File: config.mk
export PLATFORM = asap7
export DESIGN_NAME = node_mac_seq
export DESIGN_NICKNAME = d
export VERILOG_FILES = /design/src/rtl/node_pkg.sv /design/src/rtl/float_adder.sv /design/src/rtl/float_mult.sv /design/src/rtl/node_weight_rf.sv /design/src/rtl/node_mac_seq.sv
export SDC_FILE = /design/constraint.sdc
export NUM_CORES = 2
export LEC_CHECK = 0
export ABC_AREA = 1
export BUFFER_PORTS_ARGS = -buffer_cell BUFx2_ASAP7_75t_R
export CORE_UTILIZATION = 43
export CORNER = TC
export DETAILED_ROUTE_END_ITERATION = 8
export PLACE_DENSITY_LB_ADDON = 0.25
export REMOVE_ABC_BUFFERS = 1
export SLEW_MARGIN = 15
export SYNTH_ARGS = -nofsm -noshare
export SYNTH_HDL_FRONTEND = slang
export SYNTH_SLANG_ARGS = --single-unit
export TNS_END_PERCENT = 5
File: constraint.sdc
# times in ps, capacitances in fF
create_clock -name clk -period 5150 [get_ports clk]
set_input_delay 1030 -clock clk [delete_from_list [all_inputs] [get_ports clk]]
set_output_delay 1030 -clock clk [all_outputs]
set_load 1 [all_outputs]
File: src/rtl/node_pkg.sv
// Shared definitions for the neuron node family: FSM state encoding and
// FP32 constants.
package node_pkg;

   localparam int unsigned FP_W = 32;

   localparam logic [FP_W-1:0] FP_ZERO = 32'h0000_0000;
   localparam logic [FP_W-1:0] FP_ONE  = 32'h3F80_0000;

   typedef enum logic [1:0] {
      S_IDLE  = 2'd0,
      S_ACCUM = 2'd1,
      S_OUT   = 2'd2
   } node_state_t;

endpackage

File: src/rtl/float_adder.sv
// FP32 adder, combinational. Round-to-nearest-even, subnormals flushed to
// zero. Out_test/shift/c_out expose pre-normalisation internals.
module float_adder (
   input  logic [31:0] A,
   input  logic [31:0] B,
   output logic [31:0] Out,
   output logic [31:0] Out_test,
   output logic [7:0]  shift,
   output logic        c_out
);

   logic [31:0] w_big, w_sml;
   logic [7:0]  w_eb, w_es, w_d;
   logic [23:0] w_mb, w_ms;
   logic [50:0] w_bx, w_sx, w_r, w_n;
   logic [22:0] w_mant;
   logic        w_guard, w_sticky, w_up, w_carry;
   int          w_p, w_e;

   // Align the smaller operand (26 guard bits plus a collapsed sticky bit),
   // add/subtract, normalise to the leading one, round.
   always_comb begin
      if (A[30:0] >= B[30:0]) begin
         w_big = A;
         w_sml = B;
      end else begin
         w_big = B;
         w_sml = A;
      end
      w_eb = w_big[30:23];
      w_es = w_sml[30:23];
      w_mb = (w_eb == 8'h00) ? 24'd0 : {1'b1, w_big[22:0]};
      w_ms = (w_es == 8'h00) ? 24'd0 : {1'b1, w_sml[22:0]};
      w_d  = w_eb - w_es;
      w_bx = {1'b0, w_mb, 26'd0};
      if (w_d > 8'd26)
         w_sx = (w_ms != 24'd0) ? 51'd1 : 51'd0;
      else
         w_sx = {1'b0, w_ms, 26'd0} >> w_d;
      if (w_big[31] == w_sml[31])
         w_r = w_bx + w_sx;
      else
         w_r = w_bx - w_sx;

      w_p = 0;
      for (int unsigned i = 0; i < 51; i++)
         if (w_r[i]) w_p = int'(i);
      w_n      = w_r << (50 - w_p);
      w_mant   = w_n[49:27];
      w_guard  = w_n[26];
      w_sticky = |w_n[25:0];
      w_up     = w_guard & (w_sticky | w_mant[0]);
      {w_carry, w_mant} = {1'b0, w_mant} + {23'd0, w_up};
      w_e = int'(w_eb) + w_p - 49 + (w_carry ? 1 : 0);

      shift    = 8'(50 - w_p);
      c_out    = w_r[50];
      Out_test = {w_big[31], w_eb, w_r[49:27]};

      if (w_eb == 8'hFF) begin
         if (w_big[22:0] != 23'd0 || (w_es == 8'hFF && w_big[31] != w_sml[31]))
            Out = 32'h7FC0_0000;
         else
            Out = w_big;
      end else if (w_r == 51'd0)
         Out = {w_big[31] & w_sml[31], 31'd0};
      else if (w_e >= 255)
         Out = {w_big[31], 8'hFF, 23'd0};
      else if (w_e <= 0)
         Out = {w_big[31], 31'd0};
      else
         Out = {w_big[31], w_e[7:0], w_mant};
   end

endmodule

File: src/rtl/float_mult.sv
// FP32 multiplier, combinational. Round-to-nearest-even, subnormals are
// flushed to zero, NaN/Inf handled.
module float_mult (
   input  logic [31:0] A,
   input  logic [31:0] B,
   output logic [31:0] Out
);

   logic [47:0] w_prod;
   logic [22:0] w_mant;
   logic        w_guard, w_sticky, w_up, w_carry, w_sgn;
   logic        w_a_z, w_b_z, w_a_s, w_b_s;
   int          w_e;

   // Mantissa product, normalise by one bit, round, then special cases.
   always_comb begin
      w_sgn = A[31] ^ B[31];
      w_a_z = (A[30:23] == 8'h00);
      w_b_z = (B[30:23] == 8'h00);
      w_a_s = (A[30:23] == 8'hFF);
      w_b_s = (B[30:23] == 8'hFF);
      w_prod = {24'd0, 1'b1, A[22:0]} * {24'd0, 1'b1, B[22:0]};
      if (w_prod[47]) begin
         w_mant   = w_prod[46:24];
         w_guard  = w_prod[23];
         w_sticky = |w_prod[22:0];
         w_e      = int'(A[30:23]) + int'(B[30:23]) - 126;
      end else begin
         w_mant   = w_prod[45:23];
         w_guard  = w_prod[22];
         w_sticky = |w_prod[21:0];
         w_e      = int'(A[30:23]) + int'(B[30:23]) - 127;
      end
      w_up = w_guard & (w_sticky | w_mant[0]);
      {w_carry, w_mant} = {1'b0, w_mant} + {23'd0, w_up};
      if (w_carry) w_e = w_e + 1;

      if ((w_a_s && A[22:0] != 23'd0) || (w_b_s && B[22:0] != 23'd0) ||
          (w_a_s && w_b_z) || (w_b_s && w_a_z))
         Out = 32'h7FC0_0000;
      else if (w_a_s || w_b_s)
         Out = {w_sgn, 8'hFF, 23'd0};
      else if (w_a_z || w_b_z)
         Out = {w_sgn, 31'd0};
      else if (w_e >= 255)
         Out = {w_sgn, 8'hFF, 23'd0};
      else if (w_e <= 0)
         Out = {w_sgn, 31'd0};
      else
         Out = {w_sgn, w_e[7:0], w_mant};
   end

endmodule

File: src/rtl/node_weight_rf.sv
// (N_INPUTS+1) x 32 weight/bias register file. Entry N_INPUTS is the bias.
// One write port, weight read through a registered index, bias read direct.
module node_weight_rf
   import node_pkg::*;
#(
   parameter int unsigned N_INPUTS = 15,
   parameter int unsigned AW       = $clog2(N_INPUTS + 1)
) (
   input  logic            clk,
   input  logic            rst,
   input  logic            i_we,
   input  logic [AW-1:0]   i_waddr,
   input  logic [FP_W-1:0] i_wdata,
   input  logic [AW-1:0]   i_ridx,
   output logic [FP_W-1:0] o_weight,
   output logic [FP_W-1:0] o_bias
);

   logic [FP_W-1:0] r_mem [0:N_INPUTS];

   // Clear on reset; addresses above N_INPUTS match no entry and are dropped.
   always_ff @(posedge clk) begin
      if (rst) begin
         for (int unsigned i = 0; i <= N_INPUTS; i++)
            r_mem[i] <= FP_ZERO;
      end else if (i_we) begin
         for (int unsigned i = 0; i <= N_INPUTS; i++)
            if (i_waddr == AW'(i))
               r_mem[i] <= i_wdata;
      end
   end

   assign o_weight = r_mem[i_ridx];
   assign o_bias   = r_mem[N_INPUTS];

endmodule

File: src/rtl/node_mac_seq.sv
// Time-multiplexed neuron node: one multiply-add per accepted activation,
// sequential summation ((b+x0w0)+x1w1)+..., result on an output handshake.
// NODE_MAC_SEQ_RELU_EN: when defined, the output is ReLU(acc); otherwise
// the accumulator passes through unchanged.
module node_mac_seq
   import node_pkg::*;
#(
   parameter int unsigned N_INPUTS = 15,
   parameter int unsigned AW       = $clog2(N_INPUTS + 1)
) (
   input  logic          clk,
   input  logic          rst,
   input  logic          w_we,
   input  logic [AW-1:0] w_addr,
   input  logic [31:0]   w_data,
   input  logic          in_valid,
   output logic          in_ready,
   input  logic [31:0]   in_data,
   output logic          out_valid,
   input  logic          out_ready,
   output logic [31:0]   out_data,
   output logic          busy
);

   node_state_t     r_state, w_state_nxt;
   logic [AW-1:0]   r_cnt, w_cnt_nxt;
   logic [FP_W-1:0] r_acc, w_acc_nxt;
   logic [FP_W-1:0] w_weight, w_bias, w_prod, w_addend, w_sum;
   logic            w_rf_we;

   assign w_rf_we = w_we && (r_state == S_IDLE);

   node_weight_rf #(
      .N_INPUTS (N_INPUTS),
      .AW       (AW)
   ) u_rf (
      .clk      (clk),
      .rst      (rst),
      .i_we     (w_rf_we),
      .i_waddr  (w_addr),
      .i_wdata  (w_data),
      .i_ridx   (r_cnt),
      .o_weight (w_weight),
      .o_bias   (w_bias)
   );

   // The first element adds onto the bias, later ones onto the accumulator.
   assign w_addend = (r_state == S_IDLE) ? w_bias : r_acc;

   float_mult u_mult (
      .A   (in_data),
      .B   (w_weight),
      .Out (w_prod)
   );

   float_adder u_add (
      .A        (w_addend),
      .B        (w_prod),
      .Out      (w_sum),
      .Out_test (),
      .shift    (),
      .c_out    ()
   );

   // State, element counter and accumulator registers.
   always_ff @(posedge clk) begin
      if (rst) begin
         r_state <= S_IDLE;
         r_cnt   <= '0;
         r_acc   <= FP_ZERO;
      end else begin
         r_state <= w_state_nxt;
         r_cnt   <= w_cnt_nxt;
         r_acc   <= w_acc_nxt;
      end
   end

   // Next-state logic and handshake outputs.
   always_comb begin
      w_state_nxt = r_state;
      w_cnt_nxt   = r_cnt;
      w_acc_nxt   = r_acc;
      in_ready    = 1'b0;
      out_valid   = 1'b0;
      busy        = 1'b0;
      case (r_state)
         S_IDLE: begin
            in_ready = 1'b1;
            if (in_valid) begin
               w_acc_nxt   = w_sum;
               w_cnt_nxt   = AW'(1);
               w_state_nxt = (N_INPUTS == 1) ? S_OUT : S_ACCUM;
            end
         end
         S_ACCUM: begin
            in_ready = 1'b1;
            busy     = 1'b1;
            if (in_valid) begin
               w_acc_nxt = w_sum;
               w_cnt_nxt = r_cnt + AW'(1);
               if (r_cnt == AW'(N_INPUTS - 1))
                  w_state_nxt = S_OUT;
            end
         end
         S_OUT: begin
            out_valid = 1'b1;
            busy      = 1'b1;
            if (out_ready) begin
               w_state_nxt = S_IDLE;
               w_cnt_nxt   = '0;
            end
         end
         default: w_state_nxt = S_IDLE;
      endcase
      if (rst) in_ready = 1'b0;
   end

`ifdef NODE_MAC_SEQ_RELU_EN
   assign out_data = r_acc[31] ? FP_ZERO : r_acc;
`else
   assign out_data = r_acc;
`endif

endmodule

==> out/metrics.cfg <==
[setup_path]
reg2reg_depth=118
slowest_stage=OAI21x1
start_kind=input pin
rrSetupSlack_ps=886
path_max_fanout=39
r2r-end=out_data[27]
crit_type=input pin to flop
cp-end-kind=flop
path_common_cell=NAND2x1
arrival_ps=4805
required_ps=5226
max_stage_delay_ps=100
crit_start=in_data[6]

[placed_design]
dp_cells=8220
gp_congestion=0.610
post-dp-hpwl_um=16900
io_buffers=107
dp_slack_ps=388

[global_routing]
m4_usage_pct=2.58
m2_usage_pct=29.6
grt_pass1_vias=59500
grt_overflow=0
m3_usage_pct=25.0
busiest_layer=M2
grt_first_pass_wirelength_um=34100
track_usage_pct=12.1
grt_max_degree=133

[hold_path]
holdCritStartpoint=u_rf.r_mem[10][23]
hp-class=flop to flop
holdPathEnd=u_rf.r_mem[10][23]
holdPathStages=1

[drt]
wire_per_inst_um=2.74
via_per_inst=7.94
drc_errors=0
vias=65700
wl_um=22700
drt_iter0_markers=1493
final_antenna_net_count=0
drtPass1Iterations=7

[clock_tree]
path_clk_slew_ps=17
hold_buffers=0
cts_buffer_depth=3
root_buffer=BUFx16f
ctsHtreeMaxLevel=1
clock_sinks=554
clkLatencyLatePin_ps=88
cts-resized-gates=0
numCtsBuffers=28
tritoncts=done
cts_setup_buffers=0

[timing]
slew_viol_final=0
finalHoldViolations=0
setup_viol=0
max_slew.worst_pin.slew_ps=264
rsz0062_at_grt=no
min_period_ps=4729
min_period_over_period_pct=91.8
holdWs_ps=51.5
fin_ws_ps=421
max-slew-margin-rel_pct=17.4
clock_skew_ps=10.2
fmax_ghz=0.211

[floorplanning]
coreArea_um2=2020
die_x_um=47.1
die_y_um=47.1
pin_count=108
initial_core_util_pct=43.3
die-area_um2=2210
rows=166

[layout]
antenna_cells=0
final_nets=8390
stdcell_count=8276
multi_input_area_um2=600
area_growth_pct=0.705
regArea_um2=162
drive_gt1_share_pct=14.2
post-route-util_pct=43.6
fill_cells=10500

[synth]
synth_cells=8115
yosysMostFrequentCell=INVx1
ys_seq_area_share_pct=18.5
ys.flop_type=DFFHQNx1
post_synth_main_area_contributors=DFFHQNx1 19%, AO21x1 13%, FAx1 11%, NOR2x1 10%, INVx1 8.1%
synth_common_cells=1607 x INVx1, 1264 x AO21x1, 1027 x NOR2x1, 554 x DFFHQNx1, 504 x NAND2x1
yosysTopAreaCellShare_pct=18.5
avgSynthCellArea_um2=0.108
ys_ff_latch=554
async_flop_share_pct=0
syn_area_um2=873
netlist-cell-type-count=46
synth_area_leader_cell=DFFHQNx1
yosys_warnings=1

[flow_run]
max_cap_viol_count=0

[run_status]
status=completed

cells in the final DEF, fill, tap and decap left out, types with 282 or more instances in the layout:
master    netlist  routed
AND2x2        343     343
AO21x1       1264    1262
AO32x1        338     338
AOI21x1       293     293
DFFHQNx1      554     551
FAx1          479     479
INVx1        1607    1601
NAND2x1       504     504
NOR2x1       1027    1027
OAI21x1       282     282
per-layer routing:
| metal | part of all wire (%) | wire length [um] |
|---|---|---|
| M2 | 38 | 8560 |
| M3 | 49 | 11100 |
| M4 | 11 | 2590 |
| M5 | 1.5 | 350 |
| M6 | 0.049 | 11 |
| M7 | 0 | 0 |
per-stage QoR:
step           cell area [um2]  setup TNS [ps]
2_1_floorplan              833          -10616
3_3_place_gp               861               0
3_5_place_dp               861               0
4_1_cts                    877               0
5_1_grt                    879               0
6_report                   879               0
final cells by class:
| cell class | instances | area share, % |
|---|---|---|
| clock inverter | 10 | 0.113 |
| multi-input combinational | 5433 | 68.3 |
| timing repair buffer | 191 | 1.94 |
| sequential | 554 | 18.4 |
| inverter | 1630 | 8.17 |
| clock buffer | 42 | 1.73 |
| tap | 416 | 1.38 |
worst max path at each step:
stage | cells after the start | endpoint
after floorplan | 114 | out_data[23]
after global placement | 115 | out_data[23]
after detailed placement | 114 | out_data[25]
after CTS | 115 | out_data[27]
after global routing | 115 | out_data[27]
final | 114 | out_data[27]
worst max-delay path, delay by kind of cell:
| family | cells | cell delay [ps] |
|---|---|---|
| xor gates and xnor gates | 3 | 191 |
| buffers and inverters | 25 | 756 |
| adders and majority gates | 11 | 472 |
| and+or+nand+nor | 45 | 1378 |
| AOI/OAI and AO/OA | 30 | 886 |
state kept, by name, summed over array words and instances (netlist names), named ones only:
signal,flops
out_data,32
r_cnt,4
u_rf.r_mem,512
r_state,2
kinds of logic (layout without fill, tap and decap cells):
| group | Yosys count | after routing | share of synthesized area [%] |
|---|---|---|---|
| compound gates | 2304 | 2304 | 26.6 |
| xor+xnor | 321 | 321 | 5.90 |
| buf+inv | 2128 | 1873 | 12.7 |
| simple gates | 2319 | 2319 | 24.9 |
| flops | 554 | 554 | 18.5 |
| fa+ha+maj | 489 | 489 | 11.4 |
Power is left out: the tool's default activity adds up to more than one toggle a clock period on the data nets, which glitch-free logic cannot reach.
